$ cat config.mk
export PLATFORM = asap7
export DESIGN_NAME = rep_2_flat
export DESIGN_NICKNAME = d
export VERILOG_FILES = /design/src/rtl/rep_2_if.sv /design/src/rtl/rep_2.sv /design/src/flat_wrapper.sv
export SDC_FILE = /design/constraint.sdc
export NUM_CORES = 1
export LEC_CHECK = 0
export ABC_AREA = 1
export BUFFER_PORTS_ARGS = -buffer_cell BUFx3_ASAP7_75t_R
export CAP_MARGIN = 20
export CORE_UTILIZATION = 43
export CORNER = BC
export CTS_CLUSTER_DIAMETER = 30
export CTS_CLUSTER_SIZE = 30
export DETAILED_ROUTE_END_ITERATION = 10
export GPL_ROUTABILITY_DRIVEN = 0
export PLACE_DENSITY = 0.85
export SYNTH_ARGS = -nofsm -noshare
export SYNTH_HDL_FRONTEND = slang
export SYNTH_SLANG_ARGS = --single-unit
$ cat constraint.sdc
# times in ps, capacitances in fF
create_clock -name clk -period 190 [get_ports clk]
set_clock_uncertainty 15 [all_clocks]
set_input_delay 38 -clock clk [delete_from_list [all_inputs] [get_ports clk]]
set_output_delay 38 -clock clk [all_outputs]
set_load 2 [all_outputs]
$ cat src/rtl/rep_2_if.sv
// Bundle for rep_2: five operand bits in, equality matrix and stats out.
// master drives a..e and reads results; slave is the rep_2 side.
interface rep_2_if;
    logic        a;
    logic        b;
    logic        c;
    logic        d;
    logic        e;
    logic [24:0] out;
    logic [24:0] out_q;
    logic        all_eq;
    logic [4:0]  match_cnt;

    modport master (
        output a, b, c, d, e,
        input  out, out_q, all_eq, match_cnt
    );

    modport slave (
        input  a, b, c, d, e,
        output out, out_q, all_eq, match_cnt
    );
endinterface

$ cat src/rtl/rep_2.sv
// rep_2: 5x5 pairwise bit-equality (XNOR) matrix with registered copy,
// all-equal flag and optional popcount stage (macro REP2_STATS_EN).
// Ports: clk, rst_n (async active-low), bus (rep_2_if.slave):
//   a..e in; out (comb), out_q/all_eq (1 cycle), match_cnt (2 cycles).
module rep_2 (
    input  logic  clk,
    input  logic  rst_n,
    rep_2_if.slave bus
);
    logic [4:0]  v;
    logic [24:0] mat;
    logic [24:0] mat_d, mat_q;
    logic        all_eq_d, all_eq_q;

    assign v = {bus.a, bus.b, bus.c, bus.d, bus.e};

    // Row i (MSB first) is v_i replicated, XNORed against the whole vector.
    assign mat = ~({{5{bus.a}}, {5{bus.b}}, {5{bus.c}},
                    {5{bus.d}}, {5{bus.e}}} ^ {5{v}});

    assign mat_d    = mat;
    assign all_eq_d = &mat;

    always_ff @(posedge clk or negedge rst_n) begin
        if (!rst_n) begin
            mat_q    <= '0;
            all_eq_q <= 1'b0;
        end else begin
            mat_q    <= mat_d;
            all_eq_q <= all_eq_d;
        end
    end

    assign bus.out    = mat;
    assign bus.out_q  = mat_q;
    assign bus.all_eq = all_eq_q;

`ifdef REP2_STATS_EN
    logic [4:0] cnt_d, cnt_q;

    // Popcount of the registered matrix, registered again.
    always_comb begin
        cnt_d = '0;
        for (int k = 0; k < 25; k++) begin
            cnt_d = cnt_d + {4'b0, mat_q[k]};
        end
    end

    always_ff @(posedge clk or negedge rst_n) begin
        if (!rst_n) begin
            cnt_q <= '0;
        end else begin
            cnt_q <= cnt_d;
        end
    end

    assign bus.match_cnt = cnt_q;
`else
    assign bus.match_cnt = 5'd0;
`endif
endmodule

$ cat src/flat_wrapper.sv
// flat-port wrapper written by rule: the top's interface ports become plain ports
module rep_2_flat 
  (clk, rst_n, bus_a, bus_b, bus_c, bus_d, bus_e, bus_out, bus_out_q, bus_all_eq, bus_match_cnt);
  rep_2_if bus_i ();
  input  logic clk;
  input  logic rst_n;
  input wire logic [$bits(bus_i.a)-1:0] bus_a;
  input wire logic [$bits(bus_i.b)-1:0] bus_b;
  input wire logic [$bits(bus_i.c)-1:0] bus_c;
  input wire logic [$bits(bus_i.d)-1:0] bus_d;
  input wire logic [$bits(bus_i.e)-1:0] bus_e;
  output wire logic [$bits(bus_i.out)-1:0] bus_out;
  output wire logic [$bits(bus_i.out_q)-1:0] bus_out_q;
  output wire logic [$bits(bus_i.all_eq)-1:0] bus_all_eq;
  output wire logic [$bits(bus_i.match_cnt)-1:0] bus_match_cnt;
  assign bus_i.a = bus_a;
  assign bus_i.b = bus_b;
  assign bus_i.c = bus_c;
  assign bus_i.d = bus_d;
  assign bus_i.e = bus_e;
  assign bus_out = bus_i.out;
  assign bus_out_q = bus_i.out_q;
  assign bus_all_eq = bus_i.all_eq;
  assign bus_match_cnt = bus_i.match_cnt;
  rep_2 u_core (.clk(clk), .rst_n(rst_n), .bus(bus_i));
endmodule
* After elaboration in Yosys (flattened, before gate mapping)
Index checks and enable logic that the tools add are counted.
Word-level totals: bits of input ports 7, register bits after elaboration 26, output and inout bits 56
Operators by class: bitwise logic cells 2, reduce and logical (&&, ||, !) cells 1
Operators by type and width (count):
- $not 25->25 | 1
- $reduce_and 25->1 | 1
- $xor 25x25->25 | 1

* Logic depth before layout (Yosys ltp)
Gate-level depths: netlist (run 1).
word-level depth 3, depth in mapped cells 3

* Worst setup path after synthesis (run 1)
No wires, ideal clock.
kind input to output, from input bus_e, to output bus_out[10], cell stages on the path 2, arrival 86.2 ps, setup slack 50.8 ps, cells stage by stage XNOR2x2 -> BUFx2
Between the ends: word-level cells in the longest chain between the ends 2
RTL lines:
- start, declared | RTL line flat_wrapper.sv:11 | input wire logic [$bits(bus_i.e)-1:0] bus_e;
- $xor 25x25->25 | RTL line rep_2.sv:19 | {5{bus.d}}, {5{bus.e}}} ^ {5{v}});
- $not 25->25 | RTL line rep_2.sv:18 | assign mat = ~({{5{bus.a}}, {5{bus.b}}, {5{bus.c}},
- end, declared | RTL line flat_wrapper.sv:12 | output wire logic [$bits(bus_i.out)-1:0] bus_out;
No other way between the ends.

* Worst setup path in the final report (run 1)
from register u_core.mat_q[18] (netlist: u_core.bus.out_q[18]), to output bus_out_q[18]
RTL lines:
- start, declared | RTL line rep_2.sv:12 | logic [24:0] mat_d, mat_q;
- start signal, assigned | RTL line rep_2.sv:29 | mat_q <= mat_d;
- end, declared | RTL line flat_wrapper.sv:13 | output wire logic [$bits(bus_i.out_q)-1:0] bus_out_q;
No word-level cell between the ends.

==> summary.txt, run 1 <==
Power per cell area: 19,900 nW/µm²
Top Layer Used: M5
Slew Limit Fails: 0
Post-synthesis cell type count: 8
Sequential share of power: 31.5%
VDD IR-drop max: 0.00531 V
Routed wl M3: 90 µm
Rows: 17
Int Pwr: 193 µW
Post-route ant nets: 0
Average cell area after synthesis: 0.133 µm²
Core Util, Final: 66.2%
LEAKAGE: 7.36 nW
Hold WC Path Type: in -> async
WL final: 197 µm
Tot GR Track Use: 5.58%
DR WL M4: 41 µm
Tcrit/Tclk final: 82.0%
Wire length per cell: 1.29 µm
Die width: 6.74 µm
Fmax: 6420 MHz
Filler cells: 107
Sequential share of the synthesized area: 47.0%
Post-CTS Resized: 0
Core area: 21.6 µm²
Global-route wire length before repair: 309 µm
Synthesis warning total: 1
Final Hold Viols: 0
Sw power: 91.4 µW
Critical path data required time: 137 ps
Pin count of the biggest net entering global routing: 11
Share of post-route cells with drive strength above 1: 60.5%
Critical path fanouts, max: 5
Via count: 643
Initial core utilization: 44.9%
Detailed-routing wirelength on M2: 45 µm
Antenna diodes: 0
Worst-margin pin slew: 25.0 ps
Post-CTS Setup Repair Bufs: 0
DPL Wire Length: 184 µm
Chip height: 6.74 µm
Pre-Repair DR Iteration Count: 2
Sw frac: 32.1%
Worst path arrival time: 103 ps
Post-layout net count: 127
DRT iter0 DRCs: 1
Syn Inst Count: 73
Total CTS buffers: 3
Startpoint types: flip-flop
Clock period minus worst slack: 156 ps
Global route total overflow: 0
Max Cap Viol: 0
Setup CP Type: reg -> out
Critical path capture point type: output pin
Max-slew headroom: 92.2%
Setup TNS: 0 ps
RSZ-0062 raised after global routing: false
Clock power frac: 26.2%
Mapped Area: 9.68 µm²
IO Port Bufs: 52
Die area: 45.5 µm²
CTS max path bufs: 2
Combinational Power Share: 42.3%
CTS tree: built
Final setup viols: 0
Clock-pin slew on the worst setup and hold paths: 16 ps
Area growth, synth to finish: 47.4%
H-tree Lvls: 1
Status: complete, no violations
# DRC: 0
Vias in the first global route: 690
Clock sink count: 12
# IOs: 63
Root buffer cell: BUFx2
Vias per cell: 4.20
Post-synthesis register bit count: 12
routing by layer:
metal  GRT usage (%)  up-vias
M7                 0        -
M6                 0        0
M5              3.74        0
M4              5.97       30
M3              10.7       70
M2              7.56      304
M1                 -      239
kinds of logic (layout without fill, tap and decap cells):
family / count (synthesis) / count (layout) / synth area share (%)
buffers and inverters: 46 / 71 / 31.0
and+or+nand+nor: 3 / 3 / 4.52
xor gates and xnor gates: 10 / 10 / 16.6
DFF: 12 / 12 / 47.0
other: 2 / 23 / 0.904
through the flow:
| stage | instance area [µm²] | power [mW] | hold WS (ps) | setup WS, ps | std cells |
|---|---|---|---|---|---|
| floorplan | 10.6 | 0.167 | 6.10 | 50.8 | 94 |
| global placement | 13.7 | 0.209 | 27.5 | 36.6 | 146 |
| detailed placement | 13.7 | 0.211 | 27.4 | 35.4 | 146 |
| CTS | 14.3 | 0.286 | 9.51 | 33.6 | 153 |
| global route | 14.3 | 0.294 | 9.20 | 29.1 | 153 |
| finish | 14.3 | 0.284 | 9.69 | 34.2 | 153 |
synth_stat cells, drive strengths merged:
master     count  area share [%]
DFFASRHQN     12              47
BUF           34              26
XNOR2         10              17
INV           12             5.4
NAND2          2             3.0
TIELO          1            0.45
TIEHI          1            0.45
NOR2           1             1.5
state kept, by name (all words and copies together), names as in the netlist:
register and count:
u_core.bus.all_eq 1, u_core.bus.out_q 11
worst max-delay path, cell delays in order, from the launching register on:
cell	delay [ps]
DFFASRHQNx1	40
INVx1	16
BUFx3	18
worst max path at each step:
stage	start	end	slack [ps]	cells past startpoint
after floorplan	bus_e	bus_out[10]	51	2
after global placement	bus_b	bus_out[17]	37	3
after detailed placement	bus_b	bus_out[17]	35	3
after CTS	u_core.bus.out_q[18]	bus_out_q[18]	34	2
after global routing	u_core.bus.out_q[18]	bus_out_q[18]	29	2
final	u_core.bus.out_q[18]	bus_out_q[18]	34	2
power by group through the flow:
| stage | logic (mW) | registers, mW | clock network (mW) |
|---|---|---|---|
| finish | 0.120 | 0.0895 | 0.0746 |
| global route | 0.125 | 0.0897 | 0.0790 |
| CTS | 0.121 | 0.0896 | 0.0748 |
| detailed placement | 0.119 | 0.0915 | 0 |
| global placement | 0.118 | 0.0913 | 0 |
| floorplan | 0.0761 | 0.0912 | 0 |
what timing repair did:
item	in CTS	in global routing
hold buffers	3	0
hold endpoints to repair	12	0
setup endpoints to repair	0	0
cells in the final DEF, fill, tap and decap left out:
| cell type | instances |
|---|---|
| BUFx2 | 6 |
| BUFx3 | 52 |
| BUFx8 | 1 |
| DFFASRHQNx1 | 12 |
| INVx1 | 12 |
| NAND2x2 | 2 |
| NOR2x2 | 1 |
| TIEHIx1 | 18 |
| TIELOx1 | 5 |
| XNOR2x2 | 10 |
area by class of cell:
class	instances	area (µm²)	share of cell area, %
timing repair buffer	55	4.77	33.4
tie	23	1.01	7.05
multi-input combinational	13	2.04	14.3
inverter	12	0.525	3.68
clock buffer	4	0.394	2.76
tap	34	0.991	6.95
sequential	12	4.55	31.9
No activity file was read; power rests on OpenSTA's default activity.
==> run 2, diff against run 1 <==
Settings changed: ABC_AREA 1 to 0, CORE_UTILIZATION 43 to 41, PLACE_DENSITY 0.85 to 0.81.
Clock period 190 ps to 144 ps, I/O delays scaled along.
==> run 2 against run 1 <==
Net effect:
- final area decreased by 1.0%
- highest routed layer unchanged
- largest cell class unchanged
- synthesized area grew 7.2%
- critical endpoint is now bus_out_q[24]
- non-clock buffer count decreased by 1
- final cell count increased by 0.65%
- critical path type unchanged
- total power is 18% higher
==> summary.txt, run 2 <==
Via count: 661 (+2.8%)
CTS tree: built
Average cell area after synthesis: 0.131 µm² (-0.91%)
Critical path fanouts, max: 5 (unchanged)
Clock period minus worst slack: 143 ps
H-tree Lvls: 1 (unchanged)
Post-route ant nets: 0 (unchanged)
Combinational Power Share: 45.4% (+3.1 points)
Critical path capture point type: output pin
Pre-Repair DR Iteration Count: 1 (-1)
Max-slew headroom: 88.1% (-4.1 points)
Global route total overflow: 0 (unchanged)
Worst hold margin: 5.78 ps (-3.91 ps)
Status: complete, no violations
Wire length per cell: 1.27 µm (-1.7%)
Cell family with most CP delay: flip-flops
# DRC: 0 (unchanged)
Total CTS buffers: 3 (unchanged)
Syn Inst Count: 79 (+8.2%)
Sequential share of the synthesized area: 43.8% (-3.2 points)
Main synth FF type: DFFASRHQNx1
LEAKAGE: 7.09 nW (-3.6%)
Core area: 24.1 µm² (+12%)
Fmax: 7000 MHz
Worst path arrival time: 99 ps (-4 ps)
Post-synthesis register bit count: 12 (unchanged)
VDD IR-drop max: 0.00685 V (+29%)
Die width: 7.03 µm (+4.3%)
Vias in the first global route: 678 (-1.7%)
Most frequent cell after synthesis: BUFx2
Routed wl M3: 93 µm (+3.3%)
Area growth, synth to finish: 36.1%
Final Instance Count excl. Fillers: 154 (+0.65%)
Yosys top cell area share: 43.8% (-3.2 points)
Chip height: 7.03 µm (+4.3%)
Inst Count DP: 149 (+2.1%)
Setup CP Type: reg -> out
Detailed-routing wirelength on M2: 53 µm (+18%)
Root buffer cell: BUFx2
DPL Wire Length: 181 µm (-1.6%)
Worst slack, placed: 10.5 ps (-24.9 ps)
Critical path buffer and inverter count: 2 (unchanged)
Int Pwr: 222 µW (+15%)
Startpoint types: flip-flop
Clock power frac: 19.5% (-6.7 points)
CP startpoint: u_core.bus.out_q[18]
Post-synth ARST share: 100% (unchanged)
Top cells by count, synth: 34 x BUFx2, 12 x DFFASRHQNx1, 12 x INVx1
Die area: 49.4 µm² (+8.7%)
Mapped Area: 10.4 µm² (+7.2%)
Post-CTS Setup Repair Bufs: 0 (unchanged)
WL final: 195 µm (-1.0%)
Final setup margin: 1.06 ps (-33.2 ps)
Worst-margin pin slew: 38.1 ps (+13.1 ps)
IO Port Bufs: 52 (unchanged)
Slew Limit Fails: 0 (unchanged)
Commonest cells after routing, fill and taps aside: 52 x BUFx3, 18 x TIEHIx1, 12 x DFFASRHQNx1
Initial core utilization: 43.0% (-1.9 points)
Antenna diodes: 0 (unchanged)
Sw frac: 33.9% (+1.8 points)
Clock sink count: 12 (unchanged)
Core Util, Final: 58.5% (-7.7 points)
RSZ-0062 raised after global routing: true
Pin count of the biggest net entering global routing: 13 (+2)
Largest cells by area after synthesis: DFFASRHQNx1 44%, BUFx2 24%, XNOR2x2 15%
Filler cells: 134 (+25%)
Largest register FFs: 11 (unchanged)
Most common cell after layout, fill and taps aside: BUFx3
Total power: 335 µW (+18%)
DRT iter0 DRCs: 0 (-1)
Final Hold Viols: 0 (unchanged)
Hold WC Path Type: in -> async
Rows: 18 (+1)
Critical path data required time: 100 ps (-37 ps)
# IOs: 63 (unchanged)
Final setup viols: 0 (unchanged)
Crit-path cells: INVx2, BUFx3
Synthesis warning total: 1 (unchanged)
Share of post-route cells with drive strength above 1: 58.5% (-2.0 points)
Post-synthesis cell type count: 12 (+4)
Tcrit/Tclk final: 99.3%
Vias per cell: 4.29 (+2.1%)
Post-layout net count: 127 (unchanged)
Clock-pin slew on the worst setup and hold paths: 15 ps (about the same)
Sequential share of power: 35.1% (+3.6 points)
CP peak stage delay: 43 ps (+3 ps)
DR WL M4: 31 µm (-24%)
Slowest library cell on the worst path: DFFASRHQNx1
Yosys top cell by area: DFFASRHQNx1
Global-route wire length before repair: 304 µm (-1.6%)
Sw power: 114 µW (+25%)
Tot GR Track Use: 4.90% (-0.68 points)
Power per cell area: 23,700 nW/µm² (+19%)
Max Cap Viol: 0 (unchanged)
CTS max path bufs: 2 (unchanged)
==> run 2: cell types whose count changed after synthesis, sizes merged <==
cell / before / now
NOR3: 0 / 1
BUF: 34 / 39
AND5: 0 / 1
AO21: 0 / 1
NAND2: 2 / 0
==> run 2: power by group through the flow <==
stage | logic [mW] | registers (mW) | clock network [mW]
6_report | 0.152 | 0.118 | 0.0653
3_5_place_dp | 0.153 | 0.120 | 0
2_1_floorplan | 0.106 | 0.120 | 0
5_1_grt | 0.158 | 0.118 | 0.0706
3_3_place_gp | 0.151 | 0.120 | 0
4_1_cts | 0.154 | 0.118 | 0.0659
==> run 2: logic make-up (layout without fill, tap and decap cells) <==
logic type / after synthesis / after routing / synth area share, %
buffers and inverters: 51 / 69 / 35.4
AO/OA/AOI/OAI: 1 / 1 / 0.983
other: 2 / 23 / 0.843
AND/OR/NAND/NOR: 3 / 3 / 3.51
flip-flops: 12 / 12 / 43.8
XOR/XNOR: 10 / 10 / 15.4
==> run 2: worst min-delay path, cell delays in order <==
cell	delay, ps
BUFx2	10
BUFx3	11
BUFx2	23
==> run 2: layout make-up <==
| cell class | count | area [µm²] | area share (%) |
|---|---|---|---|
| repair buffers | 54 | 4.69 | 33.2 |
| inverters | 12 | 0.539 | 3.82 |
| well taps | 36 | 1.05 | 7.43 |
| tie cells | 23 | 1.01 | 7.12 |
| flip-flops and latches | 12 | 4.55 | 32.2 |
| clock buffers | 3 | 0.219 | 1.55 |
| multi-input cells | 14 | 2.07 | 14.7 |
==> run 2: worst max path at each step <==
stage / to / slack [ps] / depth (start not counted)
floorplan: bus_out[11] / 9 / 3
global placement: bus_out[11] / 11 / 3
detailed placement: bus_out[5] / 11 / 3
CTS: bus_out_q[24] / 0.3 / 2
global route: bus_out_q[0] / -2 / 2
finish: bus_out_q[24] / 1 / 2
==> run 2: repair_timing <==
action | 4_1_cts | 5_1_grt
hold endpoints to repair | 12 | 0
hold buffers | 2 | 0
endpoints found under the setup margin | 5 | 5
pin swaps | 0 | 0
resized for setup | 1 | 0
==> run 2: metrics by stage <==
stage / area (µm²) / setup TNS [ps]
global route: 14.1 / -10.3
global placement: 13.7 / 0
CTS: 14.1 / 0
floorplan: 11.3 / 0
finish: 14.1 / 0
detailed placement: 13.7 / 0
==> run 2: layer usage <==
layer,vias to the layer above,share of wire (%),track usage (%)
M7,-,0,0
M6,0,0,0
M5,0,8.2,3.70
M4,30,16,3.29
M3,80,48,9.76
M2,307,27,7.63
M1,244,-,-
==> run 3, diff against run 2 <==
Settings changed: CTS_BUF_LIST set to BUFx16f_ASAP7_75t_R.
==> run 3 against run 2 <==
Net effect:
- final area rose by 5.2%
- routed wire length rose by 1.0%
- global-route usage rose by 0.088 points
- final cell count did not move
- non-clock buffer count did not move
- combinational power barely moved
- core utilization rose by 3.0 points
- worst hold slack improved by 4.8 ps
- sequential cell count did not move
- clock power rose to 3.7 times the previous value
- count of clock-buffer cells in the layout did not move
==> summary.txt, run 3 (synthesis gave the netlist of run 2 again) <==
Status: complete, no violations
Critical path data required time: 100 ps (about the same)
Clock power frac: 47.3% (+28 points)
Hold WC Path Type: in -> async
Clock sink count: 12 (unchanged)
Startpoint types: flip-flop
IO Port Bufs: 52 (unchanged)
Crit path to: bus_out_q[24]
Cell family with most CP delay: flip-flops
# DRC: 0 (unchanged)
Crit-path cells: INVx1, BUFx3
DPL Wire Length: 181 µm (unchanged)
Global-route wire length before repair: 304 µm (unchanged)
Wire length per cell: 1.28 µm (+1.0%)
Fmax: 7100 MHz (+1.5%)
LEAKAGE: 7.92 nW (+12%)
Global route total overflow: 0 (unchanged)
WP depth: 2 (unchanged)
Die width: 7.03 µm (unchanged)
CTS tree: built
Sequential share of power: 23.1% (-12 points)
DRT iter0 DRCs: 0 (unchanged)
Tot GR Track Use: 4.99% (+0.088 points)
Clock-pin slew on the worst setup and hold paths: 6 ps (-9 ps)
CTS max path bufs: 2 (unchanged)
Clock period minus worst slack: 141 ps (-2.13 ps)
M2 Use GR: 7.70% (+0.076 points)
VDD IR-drop max: 0.0136 V (+99%)
Final setup viols: 0 (unchanged)
Setup TNS: 0 ps (unchanged)
Vias in the first global route: 663 (-2.2%)
Final instance area: 14.9 µm² (+5.2%)
Power per cell area: 34,600 nW/µm² (+46%)
Critical path fanouts, max: 5 (unchanged)
Via count: 655 (-0.91%)
Pin count of the biggest net entering global routing: 13 (unchanged)
# IOs: 63 (unchanged)
Max-slew headroom: 88.2% (+0.089 points)
Total power: 515 µW (+53%)
Total CTS buffers: 3 (unchanged)
H-tree Lvls: 1 (unchanged)
Antenna diodes: 0 (unchanged)
GRT Max-Usage Layer: M3
Die area: 49.4 µm² (unchanged)
Most common cell after layout, fill and taps aside: BUFx3
Vias per cell: 4.25 (-0.91%)
Area growth, synth to finish: 43.1%
Post-layout net count: 127 (unchanged)
CP startpoint: u_core.bus.out_q[18]
Combinational Power Share: 29.6% (-16 points)
M4 GRT Util: 3.71% (+0.42 points)
Slowest library cell on the worst path: DFFASRHQNx1
Sw power: 131 µW (+15%)
Max Cap Viol: 0 (unchanged)
RSZ-0062 raised after global routing: false
DP Area: 13.7 µm² (unchanged)
GR Util M3: 9.51% (-0.26 points)
Worst path arrival time: 97 ps (-2 ps)
Initial core utilization: 43.0% (unchanged)
Pre-Repair DR Iteration Count: 1 (unchanged)
Setup CP Type: reg -> out
Root buffer cell: BUFx16f
Largest register FFs: 11 (unchanged)
WL final: 197 µm (+1.0%)
Final Hold Viols: 0 (unchanged)
CP peak stage delay: 37 ps (-6 ps)
Post-CTS Setup Repair Bufs: 0 (unchanged)
Critical path buffer and inverter count: 2 (unchanged)
Sw frac: 25.4% (-8.5 points)
Critical path capture point type: output pin
Worst-margin pin slew: 37.8 ps (-0.284 ps)
Tcrit/Tclk final: 97.8% (-1.5 points)
Chip height: 7.03 µm (unchanged)
Share of post-route cells with drive strength above 1: 57.6% (-0.85 points)
Core area: 24.1 µm² (unchanged)
Rows: 18 (unchanged)
Commonest cells after routing, fill and taps aside: 52 x BUFx3, 18 x TIEHIx1, 12 x INVx1, 12 x DFFASRHQNx1, 10 x XNOR2x2
Slew Limit Fails: 0 (unchanged)
Int Pwr: 384 µW (+73%)
Post-route ant nets: 0 (unchanged)
-- run 3: cell types whose count changed in the layout (fill, tap and decap cells not counted) --
cell,delta
BUFx16f,+3
BUFx2,-3
INVx2,-1
INVx1,+1
-- run 3: worst min-delay path by stage --
stage                            to  startpoint  slack, ps
2_1_floorplan     u_core.bus.all_eq       rst_n         -3
3_3_place_gp   u_core.bus.out_q[19]       rst_n         18
3_5_place_dp   u_core.bus.out_q[16]       rst_n         18
4_1_cts        u_core.bus.out_q[16]       rst_n         11
5_1_grt        u_core.bus.out_q[16]       rst_n         12
6_report       u_core.bus.out_q[16]       rst_n         11
-- run 3: power groups by stage --
stage | Sequential [mW] | Combinational (mW) | Clock [mW]
after CTS | 0.119 | 0.154 | 0.245
after detailed placement | 0.120 | 0.153 | 0
after floorplan | 0.120 | 0.106 | 0
final | 0.119 | 0.152 | 0.243
after global routing | 0.119 | 0.158 | 0.249
after global placement | 0.120 | 0.151 | 0
-- run 3: cell type report --
| class | count | area, µm² |
|---|---|---|
| Tie cell | 23 | 1.01 |
| Clock buffer | 3 | 0.962 |
| Sequential cell | 12 | 4.55 |
| Timing Repair Buffer | 54 | 4.69 |
| Tap cell | 36 | 1.05 |
| Fill cell | 128 | 9.29 |
| Multi-Input combinational cell | 14 | 2.07 |
| Inverter | 12 | 0.525 |
-- run 3: layer usage --
metal | routed length, µm | vias to the layer above | part of all wire, %
M7 | 0 | - | 0
M6 | 0 | 0 | 0
M5 | 16 | 0 | 8.1
M4 | 31 | 29 | 16
M3 | 93 | 75 | 47
M2 | 55 | 307 | 28
M1 | - | 244 | -
-- run 3: what timing repair did --
item | 4_1_cts | 5_1_grt
gates resized for setup | 0 | 0
hold buffers | 2 | 0
endpoints found under the hold margin | 12 | 0
-- run 3: stage by stage --
stage	utilization, %	hold WS (ps)	cells	worst slack, ps
2_1_floorplan	-	-3.10	100	9.18
3_3_place_gp	56.9	18.5	149	11.3
3_5_place_dp	56.9	18.1	149	10.5
4_1_cts	61.5	10.8	154	2.11
5_1_grt	61.5	11.7	154	0.800
6_report	61.5	10.5	154	3.19
